==> src/rtl/if_id_fetch_queue.sv <==
// rtl/if_id_fetch_queue.sv - two-entry fetch-to-decode queue with head and look-ahead outputs
// Optional FETCH_STATS_EN adds saturating BubbleCount/FlushCount outputs.
module if_id_fetch_queue #(
  parameter int unsigned          WIDTH    = 32,
  parameter logic [WIDTH-1:0]     NOP_WORD = '0
) (
  input  logic             Clk,
  input  logic             Reset,
  input  logic [WIDTH-1:0] PCIn,
  input  logic [WIDTH-1:0] InstrIn,
  input  logic             InValid,
  output logic             InReady,
  input  logic             Stall,
  input  logic             Flush,
  output logic [WIDTH-1:0] InstrOut,
  output logic [WIDTH-1:0] PCPlus1Out,
  output logic             ValidOut,
  output logic [WIDTH-1:0] LookAhead,
  output logic             LookValid
`ifdef FETCH_STATS_EN
  ,
  output logic [15:0]      BubbleCount,
  output logic [15:0]      FlushCount
`endif
);

  logic             v0_q, v0_d, v1_q, v1_d;
  logic [WIDTH-1:0] pc0_q, pc0_d, pc1_q, pc1_d;
  logic [WIDTH-1:0] ins0_q, ins0_d, ins1_q, ins1_d;
  logic             push, pop;

  // Only a full queue held by decode refuses a word; a pop frees a slot otherwise.
  assign InReady = !(v0_q && v1_q && Stall);
  assign pop     = !Stall && v0_q;
  assign push    = InValid && InReady && !Flush;

  always_comb begin
    v0_d   = v0_q;
    v1_d   = v1_q;
    pc0_d  = pc0_q;
    pc1_d  = pc1_q;
    ins0_d = ins0_q;
    ins1_d = ins1_q;
    if (Flush) begin
      v0_d = 1'b0;
      v1_d = 1'b0;
    end else if (pop && !push) begin
      v0_d   = v1_q;
      pc0_d  = pc1_q;
      ins0_d = ins1_q;
      v1_d   = 1'b0;
    end else if (push && !pop) begin
      if (!v0_q) begin
        v0_d   = 1'b1;
        pc0_d  = PCIn;
        ins0_d = InstrIn;
      end else begin
        v1_d   = 1'b1;
        pc1_d  = PCIn;
        ins1_d = InstrIn;
      end
    end else if (push && pop) begin
      if (v1_q) begin
        pc0_d  = pc1_q;
        ins0_d = ins1_q;
        pc1_d  = PCIn;
        ins1_d = InstrIn;
      end else begin
        pc0_d  = PCIn;
        ins0_d = InstrIn;
      end
    end
  end

  always_ff @(posedge Clk or negedge Reset) begin
    if (!Reset) begin
      v0_q   <= 1'b0;
      v1_q   <= 1'b0;
      pc0_q  <= '0;
      pc1_q  <= '0;
      ins0_q <= '0;
      ins1_q <= '0;
    end else begin
      v0_q   <= v0_d;
      v1_q   <= v1_d;
      pc0_q  <= pc0_d;
      pc1_q  <= pc1_d;
      ins0_q <= ins0_d;
      ins1_q <= ins1_d;
    end
  end

  assign ValidOut   = v0_q;
  assign LookValid  = v1_q;
  assign InstrOut   = v0_q ? ins0_q : NOP_WORD;
  assign LookAhead  = v1_q ? ins1_q : NOP_WORD;
  assign PCPlus1Out = pc0_q + {{(WIDTH-1){1'b0}}, 1'b1};

`ifdef FETCH_STATS_EN
  logic [15:0] bubble_q, bubble_d, flush_q, flush_d;

  always_comb begin
    bubble_d = bubble_q;
    flush_d  = flush_q;
    if (!v0_q && bubble_q != 16'hFFFF) bubble_d = bubble_q + 16'd1;
    if (Flush && flush_q != 16'hFFFF)  flush_d  = flush_q + 16'd1;
  end

  always_ff @(posedge Clk or negedge Reset) begin
    if (!Reset) begin
      bubble_q <= '0;
      flush_q  <= '0;
    end else begin
      bubble_q <= bubble_d;
      flush_q  <= flush_d;
    end
  end

  assign BubbleCount = bubble_q;
  assign FlushCount  = flush_q;
`endif

endmodule

==> config.mk <==
export PLATFORM = asap7
export DESIGN_NAME = if_id_fetch_queue
export DESIGN_NICKNAME = d
export VERILOG_FILES = /design/src/rtl/if_id_fetch_queue.sv
export SDC_FILE = /design/constraint.sdc
export NUM_CORES = 1
export LEC_CHECK = 0
export BUFFER_PORTS_ARGS = -buffer_cell BUFx4_ASAP7_75t_R
export CAP_MARGIN = 10
export CORE_MARGIN = 1.5
export CORE_UTILIZATION = 45
export CORNER = TC
export CTS_BUF_LIST = BUFx8_ASAP7_75t_R
export CTS_CLUSTER_SIZE = 25
export DETAILED_ROUTE_END_ITERATION = 16
export GPL_TIMING_DRIVEN = 0
export PLACE_DENSITY = 0.68
export SLEW_MARGIN = 25
export SYNTH_ARGS = -nofsm -noshare
export SYNTH_HDL_FRONTEND = slang
export SYNTH_SLANG_ARGS = --single-unit
==> constraint.sdc <==
# times in ps, capacitances in fF
create_clock -name Clk -period 520 [get_ports Clk]
set_input_delay 78 -clock Clk [delete_from_list [all_inputs] [get_ports Clk]]
set_output_delay 78 -clock Clk [all_outputs]
set_load 2 [all_outputs]
==> impl_metrics.json, run 1 <==
{
  "status": "finished clean",
  "dr_wl_m4_um": 312,
  "ctsHoldBuffers": 0,
  "grt_pass1_wl_um": 3900,
  "drv_cap": 0,
  "yosys.area.top_type": "DFFASRHQNx1",
  "seq_area_frac_synth": 0.4740,
  "setup_viol": 0,
  "fin_crit_sh": 0.9766,
  "finalSetupTns_ps": 0,
  "synth_area_um2": 104.0,
  "design.core.area_um2": 225.3,
  "synthTopCellsByArea": "DFFASRHQNx1 (47%), AO21x1 (11%), NOR2x1 (11%)",
  "grt_max_degree": 51,
  "cp-end-kind": "output port",
  "start_util": 0.4614,
  "crit_required_ps": 442,
  "max_stage_delay_ps": 72,
  "dp_slack_ps": 74.09,
  "powerDensity_nw_per_um2": 7371,
  "die_w_um": 18.20,
  "ys_types": 22,
  "cts_tree": "done",
  "synth-seq-cells": 130,
  "clk_pin_slew_ps": 16,
  "synth_flop_cell": "DFFASRHQNx1",
  "wirelength_um": 2530,
  "grt_pass1_vias": 7421,
  "clock_path_buffers": 2,
  "cp.arrival_ps": 430,
  "grt_usage": 0.09299,
  "rows": 55,
  "critical_path.startpoint_type": "register",
  "crit_chain": "OR5x1, BUFx3, OR4x1, BUFx6f, OR4x1, OR3x1, XOR2x2, BUFx4",
  "clock_sinks": 130,
  "clock_latency_ps": 62,
  "hold_viol": 0,
  "grt_overflow": 0,
  "cts_inserted_buffers": 17,
  "nNetsFinal": 1124,
  "worstPathMaxFanout": 10,
  "avgViaCountPerCell": 6.751,
  "drt-m2-wl_um": 938,
  "finalClockSkew_ps": 4.270,
  "power_leakage_nw": 103.3,
  "vdd_ir_drop_max_mv": 2.025,
  "crit_path_frequent_cell": "OR4x1",
  "h-tree-depth": 4,
  "vias": 7946,
  "setup_ws_ps": 12.17,
  "period_needed_ps": 507.8,
  "drc_errors": 0,
  "tightest_slew_ps": 142.2,
  "die_h_um": 18.20,
  "drive_gt1_frac": 0.3496,
  "critPathKind": "reg -> out",
  "hpwl_um": 1885,
  "final_antenna_net_count": 0,
  "crit_slowest_cell": "DFFASRHQNx1",
  "firstDrtPassIters": 4,
  "maxSlewHeadroom": 0.5555,
  "dr.first_iter.drc_count": 141,
  "synth_commonest_cells": "AO21x1 (132), NOR2x1 (131), DFFASRHQNx1 (130)",
  "n_antenna_cell": 0,
  "m3WireLength_um": 1188,
  "syn_avg_cell_area_um2": 0.1424,
  "yosysMostFrequentCell": "AO21x1",
  "hold-worst-slack_ps": 18.13,
  "die-area_um2": 331.2,
  "route.detailed.wl_per_inst_um": 2.150,
  "ys_warn_count": 1,
  "io_pins": 168,
  "yosys.area.top_type_share": 0.4740,
  "root_buffer": "BUFx8",
  "syn2layout_area_growth_pct": 30.16,
  "final_core_util": 0.6006,
  "crit_buf_inv": 3,
  "drv_slew": 0,
  "p_total_uw": 997.6,
  "crit_family": "simple AND/OR/NAND/NOR gates",
  "fmax_mhz": 1969,
  "hp-class": "in -> async",
  "io_buffer_count": 166,
  "ctsResizeCount": 0,
  "async_flop_share": 1.000,
  "syn_inst": 730,
  "gp_congestion": 0.5421
}
[cell type report]
cell class | count | area (um2)
fillers | 1326 | 90.00
flip-flops and latches | 130 | 49.28
multi-input cells | 471 | 47.24
repair buffers | 177 | 18.50
tie cells | 130 | 5.686
plain buffers | 59 | 4.389
well taps | 110 | 3.208
clock buffers | 18 | 3.149
inverters | 69 | 3.018
clock inverters | 13 | 0.8602
[logic make-up after synthesis]
family,share of synthesized area
buffers and inverters,0.07124
DFF,0.4740
AOI/OAI and AO/OA,0.2721
other,0.0004207
and+or+nand+nor,0.1484
xor gates and xnor gates,0.03394
[power breakdown]
group | total [mW] | internal (mW) | switching (mW)
Sequential | 0.451 | 0.372 | 0.0786
Clock | 0.239 | 0.124 | 0.114
Combinational | 0.308 | 0.177 | 0.131
[path summary, 6_finish.rpt]
check,startpoint,end,slack [ps],cells after the start
max,pc0_q[4]$_DFFE_PN0P_,PCPlus1Out[25],12,8
min,Reset,pc0_q[17]$_DFFE_PN0P_,18,1
max reg2reg,ValidOut$_DFFE_PN0P_,pc1_q[22]$_DFFE_PN0P_,213,7
min reg2reg,ins0_q[22]$_DFFE_PN0P_,ins0_q[22]$_DFFE_PN0P_,58,1
max in group asynchronous,Reset,ins1_q[20]$_DFFE_PN0P_,400,2
min in group Clk,InstrIn[18],ins1_q[18]$_DFFE_PN0P_,43,2
[flip-flops by register name, indices dropped and copies added, names as in the netlist]
name	count
LookValid	1
ValidOut	1
ins0_q	32
ins1_q	32
pc0_q	32
pc1_q	32
[worst register-to-register path: cells and delay by family, from the launching register on]
kind | cells | stage delay, ps
buffers and inverters | 4 | 156
DFF | 1 | 60
and+or+nand+nor | 2 | 58
AOI/OAI and AO/OA | 1 | 25
[cells in the final DEF, fill, tap and decap left out]
cell / count
NAND2x1: 2
BUFx6f: 1
INVx2: 5
AOI21x1: 66
AND4x1: 1
XOR2x2: 19
AO21x1: 132
BUFx2: 57
INVx3: 3
OR2x2: 8
OA211x2: 64
BUFx5: 1
OR4x1: 7
AND2x2: 9
XNOR2x2: 3
OA21x2: 4
OR5x1: 3
AO31x2: 1
NOR2x1: 131
OAI21x1: 8
BUFx4: 165
BUFx8: 18
INVx1: 71
BUFx3: 10
BUFx16f: 1
INVx4: 3
DFFASRHQNx1: 130
TIEHIx1: 130
BUFx24: 1
OR3x1: 13
[stage by stage]
step / instances / instance area [um2]
after global routing: 1177 / 135.3
final: 1177 / 135.3
after global placement: 1135 / 129.8
after CTS: 1168 / 134.5
after floorplan: 859 / 109.6
after detailed placement: 1137 / 130.5
[timing repair]
item / in CTS / in global routing
setup endpoints to repair: 0 / 3
setup buffers: 0 / 9
endpoints found under the hold margin: 0 / 0
[per-layer routing]
metal	GRT usage	vias up	part of all wire
M1	-	2969	-
M2	0.2075	4368	0.37
M3	0.1792	504	0.47
M4	0.04696	105	0.12
M5	0.02358	0	0.036
M6	0	0	0
M7	0	-	0
No activity file was read; power rests on OpenSTA's default activity.
==> inputs of run 2 (changes only) <==
==> constraint.sdc (replaced) <==
# times in ps, capacitances in fF
create_clock -name Clk -period 520 [get_ports Clk]
set_input_delay 104 -clock Clk [delete_from_list [all_inputs] [get_ports Clk]]
set_output_delay 104 -clock Clk [all_outputs]
set_load 2 [all_outputs]
==> impl_metrics.json, run 2 (synthesized netlist as in run 1, its figures left out) <==
{
  "grt_pass1_wl_um": 3921,
  "nNetsFinal": 1132,
  "gp_congestion": 0.5421,
  "rows": 55,
  "drive_gt1_frac": 0.3544,
  "grt_pass1_vias": 7462,
  "period_needed_ps": 508.2,
  "maxSlewHeadroom": 0.5692,
  "hpwl_um": 1885,
  "fmax_mhz": 1968,
  "vdd_ir_drop_max_mv": 2.030,
  "finalSetupTns_ps": 0,
  "root_buffer": "BUFx8",
  "hp-class": "in -> async",
  "powerDensity_nw_per_um2": 7351,
  "route.detailed.wl_per_inst_um": 2.149,
  "avgViaCountPerCell": 6.761,
  "p_sw_frac": 0.3245,
  "rsz0062_at_grt": "false",
  "m3WireLength_um": 1205,
  "max_stage_delay_ps": 62,
  "clock_path_buffers": 2,
  "clock_latency_ps": 62,
  "start_util": 0.4614,
  "final_common_cell": "BUFx4",
  "tightest_slew_ps": 137.9,
  "drc_errors": 0,
  "switchingPower_uw": 324.5,
  "cp.arrival_ps": 404,
  "die-area_um2": 331.2,
  "clk_pin_slew_ps": 16,
  "final_area_um2": 136.0,
  "drv_cap": 0,
  "grt_usage": 0.09341,
  "power_leakage_nw": 104.9,
  "io_pins": 168,
  "fin_crit_sh": 0.9773,
  "grt_max_degree": 51,
  "design.core.area_um2": 225.3,
  "firstDrtPassIters": 4,
  "syn2layout_area_growth_pct": 30.85,
  "place_area_um2": 130.5,
  "crit_buf_inv": 3,
  "clock_sinks": 130,
  "crit_slowest_cell": "DFFASRHQNx1",
  "crit_chain": "OR5x1, BUFx3, OR4x1, BUFx6f, OR3x1, OR3x1, XOR2x2, BUFx4",
  "io_buffer_count": 166,
  "fin_cells": 1185,
  "critPathKind": "reg -> out",
  "hold_viol": 0,
  "vias": 8012,
  "cts_tree": "done",
  "cts_inserted_buffers": 17,
  "die_h_um": 18.20,
  "final_antenna_net_count": 0,
  "place_inst": 1137,
  "finalClockSkew_ps": 4.115,
  "worstPathMaxFanout": 8,
  "die_w_um": 18.20,
  "drv_slew": 0,
  "n_antenna_cell": 0,
  "crit_family": "simple AND/OR/NAND/NOR gates",
  "drt-m2-wl_um": 937,
  "grt_overflow": 0,
  "crit_path_frequent_cell": "OR3x1",
  "dr.first_iter.drc_count": 163,
  "ctsHoldBuffers": 0,
  "power_frac_comb": 0.312,
  "critical_path.startpoint_type": "register",
  "wirelength_um": 2546,
  "crit_required_ps": 416,
  "p_seq_frac": 0.449,
  "h-tree-depth": 4,
  "cp-end-kind": "output port",
  "routed.top_layer": "M5",
  "nFillCells": 1337,
  "status": "finished clean",
  "dr_wl_m4_um": 313,
  "p_int_uw": 675.4,
  "clockPowerShare": 0.239,
  "setup_viol": 0,
  "final_cell_mix": "BUFx4 (164), AO21x1 (132), NOR2x1 (131)"
}
-- run 2: power groups by stage --
stage	Combinational, mW	Sequential (mW)	Clock [mW]
floorplan	0.207	0.448	0
global placement	0.297	0.458	0
detailed placement	0.302	0.458	0
CTS	0.310	0.449	0.241
global route	0.329	0.455	0.251
finish	0.312	0.449	0.239
-- run 2: layout make-up --
cell class              count  area [um2]  share of cell area
clock inverters            13      0.8602            0.006323
clock buffers              18       3.149             0.02315
repair buffers            185       19.22              0.1412
inverters                  69       3.018             0.02218
flip-flops and latches    130       49.28              0.3622
multi-input cells         471       47.24              0.3472
tie cells                 130       5.686             0.04180
well taps                 110       3.208             0.02358
plain buffers              59       4.389             0.03226
-- run 2: stage by stage --
stage | power (mW) | utilization | setup slack, ps | hold WS, ps
after global placement | 0.7548 | 0.5759 | 47.88 | 58.39
after detailed placement | 0.7602 | 0.5793 | 48.09 | 58.95
after floorplan | 0.6551 | - | 78.68 | 57.00
after global routing | 1.035 | 0.6038 | 0.7061 | 45.38
final | 1.000 | 0.6038 | 11.82 | 43.38
after CTS | 1.000 | 0.5994 | 0.4212 | 51.08
-- run 2: final timing paths --
check / from / cells after the start / end / slack [ps]
worst min register to register: ins0_q[22]$_DFFE_PN0P_ / 1 / ins0_q[22]$_DFFE_PN0P_ / 58
min in group Clk: ins0_q[22]$_DFFE_PN0P_ / 1 / ins0_q[22]$_DFFE_PN0P_ / 58
worst min-delay path: Reset / 1 / pc0_q[17]$_DFFE_PN0P_ / 43
worst max register to register: ValidOut$_DFFE_PN0P_ / 7 / pc1_q[22]$_DFFE_PN0P_ / 213
worst max-delay path: pc0_q[3]$_DFFE_PN0P_ / 8 / PCPlus1Out[31] / 12
max in group asynchronous: Reset / 2 / ins0_q[23]$_DFFE_PN0P_ / 368
-- run 2: routing by layer --
layer	global-route usage	vias to the layer above
M5	0.02358	0
M2	0.2077	4417
M3	0.1808	507
M1	-	2985
M4	0.04696	103
M7	0	-
M6	0	0
-- run 2: what timing repair did --
| item | 4_1_cts | 5_1_grt |
|---|---|---|
| setup buffers | 6 | 11 |
| pin swaps | 1 | 8 |
| endpoints found under the setup margin | 6 | 4 |
| hold endpoints to repair | 0 | 0 |
| resized for setup | 0 | 1 |
==> inputs of run 3 (changes only) <==
--- a/config.mk
+++ b/config.mk
@@ -10,7 +10,7 @@
 export CORE_MARGIN = 1.5
 export CORE_UTILIZATION = 45
 export CORNER = TC
-export CTS_BUF_LIST = BUFx8_ASAP7_75t_R
+export CTS_BUF_LIST = BUFx4_ASAP7_75t_R BUFx8_ASAP7_75t_R
 export CTS_CLUSTER_SIZE = 25
 export DETAILED_ROUTE_END_ITERATION = 16
 export GPL_TIMING_DRIVEN = 0
==> impl_metrics.json, run 3 (synthesized netlist as in run 1, its figures left out) <==
{
  "final_cell_mix": "BUFx4 (167), AO21x1 (132), NOR2x1 (131)",
  "r2r_end": "pc1_q[22]$_DFFE_PN0P_",
  "rows": 55,
  "grt_pass1_vias": 7513,
  "vias": 8054,
  "grt_usage": 0.09391,
  "clock_sinks": 130,
  "design.core.area_um2": 225.3,
  "drc_errors": 0,
  "drv_slew": 0,
  "io_buffer_count": 166,
  "place_inst": 1137,
  "vdd_ir_drop_max_mv": 2.027,
  "finalClockSkew_ps": 5.091,
  "root_buffer": "BUFx4",
  "clock_latency_ps": 78,
  "powerDensity_nw_per_um2": 7362,
  "cp-end-kind": "output port",
  "cts_inserted_buffers": 17,
  "drt-m2-wl_um": 949,
  "nFillCells": 1330,
  "io_pins": 168,
  "reg2reg_slack_ps": 213,
  "hpwl_um": 1885,
  "nNetsFinal": 1130,
  "setup_viol": 0,
  "cp.arrival_ps": 401,
  "finalSetupTns_ps": 0,
  "hold_viol": 0,
  "fin_crit_sh": 0.9720,
  "worstPathMaxFanout": 6,
  "tightest_slew_ps": 148.7,
  "p_total_mw": 1.001,
  "critical_path.startpoint_type": "register",
  "cts_tree": "done",
  "maxSlewHeadroom": 0.5355,
  "dr_wl_m4_um": 304,
  "power_leakage_nw": 104.5,
  "die_h_um": 18.20,
  "grt_pass1_wl_um": 3942,
  "h-tree-depth": 4,
  "clk_pin_slew_ps": 17,
  "drv_cap": 0,
  "drive_gt1_frac": 0.3551,
  "r2r_cells": 7,
  "gp_congestion": 0.5421,
  "clock_path_buffers": 2,
  "final_area_um2": 135.9,
  "crit_chain": "OR5x1, OR4x1, BUFx6f, OR4x1, OR3x1, XOR2x2, BUFx4f",
  "seqCellArea_um2": 49.28,
  "fmax_mhz": 1979,
  "final_antenna_net_count": 0,
  "start_util": 0.4614,
  "wirelength_um": 2553,
  "avgViaCountPerCell": 6.808,
  "n_antenna_cell": 0,
  "fin_cells": 1183,
  "dr.first_iter.drc_count": 163,
  "die_w_um": 18.20,
  "r2r-start": "ValidOut$_DFFE_PN0P_",
  "crit_slowest_cell": "DFFASRHQNx1",
  "multiInputGateArea_um2": 47.24,
  "critPathKind": "reg -> out",
  "hp-class": "in -> async",
  "m3WireLength_um": 1205,
  "rsz0062_at_grt": "false",
  "syn2layout_area_growth_pct": 30.73,
  "crit_required_ps": 416,
  "period_needed_ps": 505.4,
  "route.detailed.wl_per_inst_um": 2.158,
  "final_common_cell": "BUFx4",
  "grt_overflow": 0,
  "crit_path_frequent_cell": "OR4x1",
  "grt_max_degree": 51,
  "status": "finished clean",
  "max_stage_delay_ps": 64,
  "die-area_um2": 331.2,
  "routed.top_layer": "M5",
  "place_area_um2": 130.5,
  "firstDrtPassIters": 4
}
run 3: cell types whose count changed in the layout (fill, tap and decap cells not counted), sizes merged:
cell  before  now
INV       82   80
run 3: final cells by class:
type,instances,share of cell area
Buffer,58,0.03165
Clock buffer,20,0.02414
Clock inverter,11,0.005685
Inverter,69,0.02221
Multi-Input combinational cell,471,0.3476
Sequential cell,130,0.3626
Tap cell,110,0.02360
Tie cell,130,0.04184
Timing Repair Buffer,184,0.1407
run 3: stage by stage:
step           hold WS, ps    util  setup slack [ps]
6_report             28.78  0.6032             14.58
3_5_place_dp         58.95  0.5793             48.09
3_3_place_gp         58.39  0.5759             47.88
4_1_cts              34.82  0.6028             1.527
5_1_grt              29.14  0.6032            0.3555
2_1_floorplan        57.00       -             78.68
run 3: power breakdown:
| part | internal, mW | switching [mW] |
|---|---|---|
| clock | 0.127 | 0.113 |
| sequential | 0.372 | 0.0753 |
| combinational | 0.178 | 0.135 |
| total | 0.677 | 0.324 |
run 3: worst max path at each step:
stage                           endpoint            startpoint  slack [ps]
final                     PCPlus1Out[25]  pc0_q[7]$_DFFE_PN0P_          15
after global routing      PCPlus1Out[25]  pc0_q[9]$_DFFE_PN0P_         0.4
after CTS                 PCPlus1Out[27]  pc0_q[4]$_DFFE_PN0P_           2
after detailed placement  PCPlus1Out[25]  pc0_q[0]$_DFFE_PN0P_          48
after global placement    PCPlus1Out[25]  pc0_q[0]$_DFFE_PN0P_          48
after floorplan           PCPlus1Out[25]  pc0_q[0]$_DFFE_PN0P_          79
run 3: layer usage:
metal,vias to the layer above,global-route usage
M1,2981,-
M2,4469,0.2085
M3,505,0.1826
M4,99,0.04374
M5,0,0.02653
M6,0,0
M7,-,0
run 3: repair_timing:
| item | in CTS | in global routing |
|---|---|---|
| setup endpoints to repair | 7 | 6 |
| resized for setup | 1 | 0 |
| setup buffers | 14 | 2 |
| pin swaps | 6 | 6 |
| hold buffers | 0 | 0 |
run 3: critical path, delay by kind of cell, from the launching register on:
family | cells | cell delay [ps]
DFF | 1 | 64
buffers and inverters | 2 | 40
xor gates and xnor gates | 1 | 34
and+or+nand+nor | 4 | 183
